**src/rtl/nv_skid_pipe_stage.sv**
```systemverilog
// Two-entry valid/ready retiming stage with a skid register.
// All outputs come from flops, so out_rdy->in_rdy and in_pd->out_pd have no combinational path.
module nv_skid_pipe_stage #(
  parameter int unsigned WIDTH = 32
) (
  input  logic             CP,
  input  logic             CD,
  input  logic             in_vld,
  output logic             in_rdy,
  input  logic [WIDTH-1:0] in_pd,
  output logic             out_vld,
  input  logic             out_rdy,
  output logic [WIDTH-1:0] out_pd,
  output logic [1:0]       occ
);

  typedef enum logic [1:0] {
    ST_EMPTY = 2'd0,
    ST_ONE   = 2'd1,
    ST_FULL  = 2'd2
  } state_t;

  state_t           r_state;
  logic [WIDTH-1:0] r_main;
  logic [WIDTH-1:0] r_skid;
  logic             r_rst_hold;
  logic             w_accept;
  logic             w_pop;

  // r_rst_hold keeps in_rdy low through the release edge so nothing is accepted on it.
  assign in_rdy   = (r_state != ST_FULL) & ~r_rst_hold;
  assign out_vld  = (r_state != ST_EMPTY);
  assign occ      = r_state;
  assign out_pd   = r_main;
  assign w_accept = in_vld & in_rdy;
  assign w_pop    = out_vld & out_rdy;

  always_ff @(posedge CP or posedge CD) begin
    if (CD) begin
      r_state    <= ST_EMPTY;
      r_main     <= '0;
      r_skid     <= '0;
      r_rst_hold <= 1'b1;
    end else begin
      r_rst_hold <= 1'b0;
      case (r_state)
        ST_EMPTY: begin
          if (w_accept) begin
            r_state <= ST_ONE;
            r_main  <= in_pd;
          end
        end
        ST_ONE: begin
          if (w_accept && w_pop) begin
            r_main <= in_pd;
          end else if (w_accept) begin
            r_state <= ST_FULL;
            r_skid  <= in_pd;
          end else if (w_pop) begin
            r_state <= ST_EMPTY;
          end
        end
        ST_FULL: begin
          if (w_pop) begin
            r_state <= ST_ONE;
            r_main  <= r_skid;
          end
        end
        default: r_state <= ST_EMPTY;
      endcase
    end
  end

endmodule

```
**config.mk**
```make
export PLATFORM = asap7
export DESIGN_NAME = nv_skid_pipe_stage
export DESIGN_NICKNAME = d
export VERILOG_FILES = /design/src/rtl/nv_skid_pipe_stage.sv
export SDC_FILE = /design/constraint.sdc
export NUM_CORES = 1
export LEC_CHECK = 0
export BUFFER_PORTS_ARGS = -buffer_cell BUFx2_ASAP7_75t_R
export CORE_MARGIN = 0.5
export CORE_UTILIZATION = 45
export CORNER = BC
export DETAILED_ROUTE_END_ITERATION = 7
export PLACE_DENSITY = 0.79
export SLEW_MARGIN = 20
export SYNTH_ARGS = -nofsm -noshare
export SYNTH_HDL_FRONTEND = slang
export SYNTH_SLANG_ARGS = --single-unit
```
**constraint.sdc**
```tcl
# times in ps, capacitances in fF
create_clock -name CP -period 240 [get_ports CP]
set_input_delay 48 -clock CP [delete_from_list [all_inputs] [get_ports CP]]
set_output_delay 48 -clock CP [all_outputs]
set_load 2 [all_outputs]
```
* Word level (Yosys, flattened, before mapping)
Index checks and enable logic that the tools add are counted.
** Storage, ports and cells
- Register bits after elaboration :: 67
- Input port bits :: 36
- Output and inout port bits :: 36
- Word-level logic and storage cells :: 34
** Operators by class
- Eq/ne operators :: 8
- Mux-type cells :: 10
- Bitwise operators :: 5
- Reductions and logical operators :: 7
** Operators by type and width (number)
- two-way mux 32 bit :: 3
- case mux 32 bit (3 select lines) :: 1
- two-way mux 2 bit :: 5
- != test 2 bit (second input constant) :: 5
- AND reduction 4 bit :: 2
- case mux 2 bit (3 select lines) :: 1
- bitwise AND 1 bit :: 3
- != test 3 bit (second input constant) :: 1
- AND reduction 3 bit :: 1
- nonzero test 3 bit :: 1
- equality test 2 x 1 -> 1 bit (second input constant) :: 1
- equality test 2 bit (second input constant) :: 1
- zero test 2 bit :: 1
- NOT 1 bit :: 2
- nonzero test 2 bit :: 1
- logical AND 1 bit :: 1

* Logic depth before layout (Yosys ltp)
Gate-level depths: netlist of run 1.
- Depth in word-level cells :: 6
- Gate-level depth with buffers :: 6
- Gate-level depth less buffers :: 4

* Worst setup path before layout of run 1
No wires, ideal clock.
- Path kind :: reg2out
- Start :: register r_state[0], in the netlist occ[0]
- End :: output port in_rdy
- Arrival time :: 138.3 ps
- Path slack :: 53.7 ps
- Cell stages (with the launch flop) :: 5
- Cells stage by stage :: DFFASRHQNx1 > BUFx2 > NAND2x1 > BUFx2 > AND2x2
** Between the ends
- Longest elaborated chain between the ends :: 2
** Ends and longest elaborated chain
- start: declaration :: line 23 : state_t r_state;
- start signal: assignment :: line 40 : r_state <= ST_EMPTY;
- start signal: assignment :: line 49 : r_state <= ST_ONE;
- start signal: assignment :: line 57 : r_state <= ST_FULL;
- != test 2 bit :: line 31 : assign in_rdy = (r_state != ST_FULL) & ~r_rst_hold;
- bitwise AND 1 bit :: line 31
- end: declaration :: line 9 : output logic in_rdy,
Every way passes these cells.

* Final worst setup path of run 1
- Start :: register r_state[1], in the netlist occ[1]
- End :: output port in_rdy
The elaborated chain is that of the path after synthesis.

==> metrics, run 1 <==
Synth cell types=20; critical path peak fanout=17; Nets=542; Residual DRC=0; Fin. Hold Viols=0; Seq/Total Area, Yosys=50.3%; final period utilization=95.1%; PD cells=23800 mW/mm^2; die height=11.6 um; Syn Inst Count=368; Fmax=4.38 GHz; FF+latch area=25.4 um^2; Mean Syn Cell Area=0.137 um^2; die width=11.6 um; max_slew headroom=78.9%; Fillers=623; Root Buffer=BUFx2; Num Clock Sinks=67; CTS Buffer Depth=2; detailed-router iteration count before antenna repair=3; initial core utilization=45.5%; # diodes=0; CP bufs+invs=3; routability cong.=0.527; Hold Path Class=primary input to asynchronous set/reset pin; Final Util=55.8%; Post-Layout Inst Area=61.9 um^2; critical path's top delay family=flip-flops; FF-to-FF Start=occ[1]; core area=111 um^2; CTS tree=built; placement row count=39; accumulated negative setup slack=0 ps; outcome=complete, no violations; first-pass GRT wire length=1600 um; critical-path cell list=INVx2, BUFx3, NAND2x1, AND2x2, BUFx2; post-route ant nets=0; TritonCTS Buffers=9; synthesized area=50.5 um^2; cts hold-fix bufs=0; DR iter-0 viols=106; Clock transition at path regs=24 ps; Placement Cell Area=60.0 um^2; # H-tree levels=3; Peak VDD IR=0.00615 V; share of layout cells above drive strength 1=27.8%; DR vias=3632; routed len/inst=1.63 um; Final min period=228 ps; DPL Wire Length=650 um; I/O Pins=72; Worst Max-Slew Pin Slew=67.6 ps; Max-Cap Viols=0; Final setup viols=0; slowest stage cell, crit path=DFFASRHQNx1; fin. max-slew vios=0; overall routing resource usage=9.13%; leakage power=29.0 nW; RSZ-0062 raised after global routing=no; vias in the first global route=3484; synthesis-to-layout area growth=22.5%; Clock Latency Late Sink=46 ps; placed cell count=571; Ys Warns=1; Fin Clk Skew=3.05 ps; Crit path required time=192 ps; final cell count without fillers=589; Via density=6.17; pre-CTS setup slack=37.3 ps; largest net degree at the start of global routing=34; Routed WL=958 um; CP arrival=180 ps; multi-input logic area=19.7 um^2; slowest stage delay, CP=53 ps; Crit Reg-Reg Endpoint=out_pd[10]; Critical Path Sink Type=output pin; R2R depth=6; DIE AREA=134 um^2; setup ws final=11.7 ps; GRT Residual Overflow=0; synthesized flop and latch total=67; Main synth FF type=DFFASRHQNx1; Startpoint Class=flip-flop; Port Buffer Count=71; kind of critical path=flip-flop to output pin; internal reg-to-reg setup slack=33 ps; Post-synth ARST share=100%
## per-stage QoR
stage / hold WS (ps) / total power [mW]
global route: 7.52 / 1.52
CTS: 9.90 / 1.48
floorplan: 43.3 / 1.06
global placement: 45.7 / 1.17
detailed placement: 45.8 / 1.18
finish: 10.9 / 1.47
## registers in the layout (all words and copies together), names as in the netlist
signal      count
r_skid         32
occ             2
out_pd         32
r_rst_hold      1
## cells in the final DEF, fill, tap and decap left out, types with 11 or more instances in the layout
master,instances
AO21x1,34
BUFx2,83
INVx1,65
NAND2x1,35
BUFx3,11
OA21x2,32
OR3x1,32
DFFASRHQNx1,67
OAI21x1,33
TIEHIx1,67
AND3x1,33
## report_power, final
part	total [mW]	switching (mW)	leakage (nW)	internal, mW
clock network	0.302	0.144	1.28	0.158
registers	0.668	0.0918	8.01	0.576
logic	0.503	0.245	19.7	0.258
## per-layer routing
layer	up-vias	wire (um)	track usage, %
M1	1390	-	-
M6	0	0	0
M3	241	480	18.0
M2	1947	344	21.2
M7	-	0	0
M5	0	31	2.90
M4	54	102	3.08
## worst max path at each step
stage	from	endpoint	depth (start not counted)
after floorplan	CD	r_rst_hold	1
after global routing	occ[1]	in_rdy	5
final	occ[1]	in_rdy	5
after detailed placement	occ[1]	out_pd[10]	6
after CTS	occ[1]	in_rdy	5
after global placement	occ[1]	out_pd[15]	6
## what timing repair did
item,in CTS,in global routing
setup buffers,0,2
gates resized for setup,0,0
setup endpoints to repair,0,1
## cells by family after synthesis
kind of cell	share of synthesized area, %
DFF	50.3
other	0.173
AOI/OAI and AO/OA	20.4
buffers and inverters	10.5
and+or+nand+nor	18.5
## synth_stat cells, types with 2 or more instances
cell type	instances	area [um^2]
DFFASRHQNx1	67	25.4
OAI21x1	33	3.85
BUFx6f	6	0.875
OA21x2	32	3.27
AND2x2	2	0.175
BUFx3	3	0.262
BUFx2	17	1.24
AO21x1	34	2.97
NAND2x1	35	3.06
OR3x1	32	2.80
INVx1	66	2.89
AND3x1	33	2.89
## final cells by class
cell class	count	area share [%]
clock buffer	16	2.73
inverter	67	4.78
multi-input combinational	206	31.8
sequential	67	41.1
tap	78	3.68
tie	68	4.81
timing repair buffer	87	11.1
(Power assumes the default switching activity.)
==> run 2, diff against run 1 <==
--- a/config.mk
+++ b/config.mk
@@ -11,6 +11,7 @@
 export CORNER = BC
 export DETAILED_ROUTE_END_ITERATION = 7
 export PLACE_DENSITY = 0.79
+export REMOVE_ABC_BUFFERS = 1
 export SLEW_MARGIN = 20
 export SYNTH_ARGS = -nofsm -noshare
 export SYNTH_HDL_FRONTEND = slang
==> run 2 against run 1 <==
  * Clock power shrank 24%
  * Sequential share of layout area grew 0.55 points
  * Fmax grew 0.65%
  * Critical path depth is the same
  * Register-to-register slack is essentially flat
  * Total power shrank 4.8%
  * Routed wire length grew 1.9%
  * Count of clock-buffer cells in the layout shrank 4
==> metrics, run 2 (synthesis results as in run 1) <==
Residual DRC=0; outcome=complete, no violations; M3 WL=482 um; cts hold-fix bufs=0; commonest non-fill, non-tap cell in the layout=BUFx2; post-route ant nets=0; CTS Buffer Depth=2; Fmax=4.41 GHz; Placement Cell Area=59.8 um^2; synthesis-to-layout area growth=20.9%; DIE AREA=134 um^2; hold_ws=9.70 ps; FF-to-FF Start=occ[0]; PD cells=23000 mW/mm^2; final cell count without fillers=586; total power=1.40 mW; Crit Reg-Reg Endpoint=r_skid[14]; busiest grt layer=M2; Port Buffer Count=71; most frequent cells in the layout=BUFx2 (83), DFFASRHQNx1 (67), TIEHIx1 (67); die width=11.6 um; share of layout cells above drive strength 1=27.4%; setup ws final=13.1 ps; M4 usage=1.98%; Fillers=611; M2 WL=366 um; Worst Max-Slew Pin Slew=77.5 ps; TritonCTS Buffers=9; detailed-router iteration count before antenna repair=4; Worst Setup SP=occ[1]; Num Clock Sinks=67; routability cong.=0.529; DPL Wire Length=658 um; I/O Pins=72; vias in the first global route=3565; GRT Residual Overflow=0; Critical Path Sink Type=output pin; overall routing resource usage=9.33%; max_slew headroom=75.8%; CTS tree=built; Fin. Hold Viols=0; Fin Clk Skew=3.87 ps; Clock Latency Late Sink=46 ps; WL M4=98 um; CP arrival=179 ps; DR vias=3697; largest net degree at the start of global routing=48; R2R depth=5; pre-CTS setup slack=45.0 ps; internal reg-to-reg setup slack=34 ps; Peak VDD IR=0.00671 V; routed len/inst=1.67 um; Final min period=227 ps; first-pass GRT wire length=1640 um; placement row count=39; die height=11.6 um; core area=111 um^2; Crit path required time=192 ps; Final setup viols=0; Final Util=55.1%; RSZ-0062 raised after global routing=no; # H-tree levels=3; leakage power=27.9 nW; Worst Hold Depth=2; fin. max-slew vios=0; Clock transition at path regs=25 ps; GRT M2 Usage=22.1%; Startpoint Class=flip-flop; placed cell count=569; DR iter-0 viols=97; kind of critical path=flip-flop to output pin; critical path peak fanout=17; Max-Cap Viols=0; Root Buffer=BUFx2; Nets=539; Post-Layout Inst Area=61.0 um^2; Routed WL=976 um; CP endpoint=in_rdy; final period utilization=94.5%; Hold Path Class=primary input to flip-flop; accumulated negative setup slack=0 ps; M3 Track Usage GR=18.9%; initial core utilization=45.5%; Via density=6.31; # diodes=0
==> run 2: changes by cell type in the layout (fill, tap and decap cells not counted) <==
| cell | previous run | this run |
|---|---|---|
| INVx3 | 0 | 3 |
| BUFx12 | 2 | 0 |
| BUFx3 | 11 | 9 |
| BUFx8 | 2 | 0 |
| BUFx6f | 5 | 4 |
| INVx5 | 0 | 1 |
==> run 2: power by group <==
group,total [mW],leakage (nW),switching (mW),internal (mW)
logic,0.504,19.2,0.247,0.257
registers,0.668,8.01,0.0924,0.576
clock network,0.229,0.750,0.153,0.0757
==> run 2: per-layer routing <==
layer  vias up  part of all wire [%]
M3         256                    49
M7           -                     0
M2        2005                    38
M4          52                    10
M5           0                   3.0
M6           0                     0
M1        1384                     -
==> run 2: final cells by class <==
cell class,instances,area [um^2],area share (%)
clock buffer,12,0.875,1.43
clock inverter,4,0.321,0.525
inverter,67,2.96,4.85
multi-input combinational,206,19.7,32.3
sequential,67,25.4,41.6
tap,78,2.27,3.73
tie,68,2.97,4.87
timing repair buffer,84,6.55,10.7
==> run 2: worst max-delay path, stage by stage (launching register included) <==
cell,delay [ps]
DFFASRHQNx1,49
INVx2,11
BUFx3,25
NAND2x1,14
AND2x2,17
BUFx2,14
==> run 2: how the worst min path moves through the flow <==
stage | endpoint | startpoint
floorplan | occ[1] | out_rdy
global placement | out_pd[18] | out_pd[18]
detailed placement | out_pd[9] | out_pd[9]
CTS | occ[1] | out_rdy
global route | occ[1] | out_rdy
finish | occ[1] | out_rdy
==> run 2: timing repair <==
action                                  in CTS  in global routing
setup buffers                                1                  0
endpoints found under the setup margin       1                  0
gates resized for setup                      0                  0
==> run 3, diff against run 2 <==
==> constraint.sdc (replaced) <==
# times in ps, capacitances in fF
create_clock -name CP -period 240 [get_ports CP]
set_input_delay 24 -clock CP [delete_from_list [all_inputs] [get_ports CP]]
set_output_delay 24 -clock CP [all_outputs]
set_load 2 [all_outputs]
==> run 3 against run 2 <==
  * Non-clock buffer count rose by 41
  * Worst hold slack got worse by 5.5 ps
  * Combinational power rose by 2%
  * Largest cell class unchanged
  * Largest power group unchanged
==> metrics, run 3 (synthesis results as in run 1) <==
TritonCTS Buffers=9; initial core utilization=45.5%; Clock transition at path regs=23 ps; Crit path required time=216 ps; Worst Setup SP=occ[1]; leakage power=29.7 nW; vias in the first global route=3751; RSZ-0062 raised after global routing=no; placement row count=39; Routed WL=970 um; Max-Cap Viols=0; share of layout cells above drive strength 1=32.7%; GRT Residual Overflow=0; # H-tree levels=3; detailed-router iteration count before antenna repair=4; DR iter-0 viols=102; post-route ant nets=0; FF-to-FF Start=occ[1]; Fin Clk Skew=3.45 ps; Final Util=57.9%; Clock Latency Late Sink=45 ps; Post-CTS Repair Setup Buffers=0; Hold Path Class=primary input to flip-flop; outcome=complete, no violations; Fmax=4.35 GHz; Via density=6.13; Peak VDD IR=0.00653 V; core area=111 um^2; die width=11.6 um; Port Buffer Count=71; # diodes=0; slowest stage delay, CP=57 ps; routed len/inst=1.55 um; CTS tree=built; Critical Path Sink Type=output pin; fin. max-slew vios=0; kind of critical path=flip-flop to output pin; cts hold-fix bufs=35; Final setup viols=0; DR vias=3840; Num Clock Sinks=67; DIE AREA=134 um^2; critical-path cell list=INVx2, NAND2x1, AND2x2, BUFx2; PD cells=22600 mW/mm^2; final period utilization=95.9%; setup ws final=9.88 ps; Nets=580; Worst Max-Slew Pin Slew=104 ps; slowest stage cell, crit path=DFFASRHQNx1; hold_ws=4.15 ps; Placement Cell Area=59.6 um^2; Fin. Hold Viols=0; Worst Hold Depth=3; critical path peak fanout=20; post_cts resized=0; Post-Layout Inst Area=64.2 um^2; commonest non-fill, non-tap cell in the layout=BUFx2; instance count on the critical path=4; pre-CTS setup slack=36.6 ps; total power=1.45 mW; largest net degree at the start of global routing=42; Hold Crit Start=in_pd[27]; Root Buffer=BUFx2; first-pass GRT wire length=1640 um; Final min period=230 ps; CP bufs+invs=2; DPL Wire Length=655 um; most frequent cells in the layout=BUFx2 (124), DFFASRHQNx1 (67), TIEHIx1 (67); Residual DRC=0; CTS Buffer Depth=2; R2R depth=5; die height=11.6 um; critical path's top delay family=flip-flops; max_slew headroom=67.4%; I/O Pins=72; Startpoint Class=flip-flop; synthesis-to-layout area growth=27.1%; overall routing resource usage=9.31%; CP arrival=206 ps; routability cong.=0.535
## run 3: worst paths after layout
| kind | end | slack [ps] |
|---|---|---|
| setup / recovery | in_rdy | 10 |
| hold / removal | r_skid[27] | 4 |
| setup reg to reg | r_skid[21] | 15 |
| hold reg to reg | out_pd[8] | 46 |
| max in group asynchronous | out_pd[4] | 156 |
| min in group asynchronous | out_pd[2] | 6 |
## run 3: worst reg2reg max path: cells and delay by family (launching register included)
kind / cells / stage delay (ps)
flops: 1 / 57
simple gates: 2 / 86
compound gates: 1 / 18
buf+inv: 2 / 52
## run 3: routing by layer
layer / vias to the layer above / track usage (%) / wire length [um]
M1: 1465 / - / -
M2: 2088 / 21.1 / 354
M3: 239 / 19.1 / 493
M4: 48 / 2.61 / 95
M5: 0 / 3.03 / 27
M6: 0 / 0 / 0
M7: - / 0 / 0
## run 3: area by class of cell
type / instances / area [um^2]
tie: 68 / 2.97
clock buffer: 14 / 1.39
inverter: 67 / 2.96
multi-input combinational: 206 / 19.7
timing repair buffer: 125 / 9.40
tap: 78 / 2.27
clock inverter: 1 / 0.0729
fill: 609 / 46.7
sequential: 67 / 25.4
## run 3: stage by stage
| step | setup TNS, ps | cells |
|---|---|---|
| floorplan | -6362 | 408 |
| global placement | 0 | 569 |
| detailed placement | 0 | 569 |
| CTS | 0 | 619 |
| global route | 0 | 626 |
| finish | 0 | 626 |
## run 3: power by group
group,switching [mW],internal [mW]
logic,0.248,0.267
registers,0.0917,0.576
clock network,0.142,0.128
total,0.482,0.970
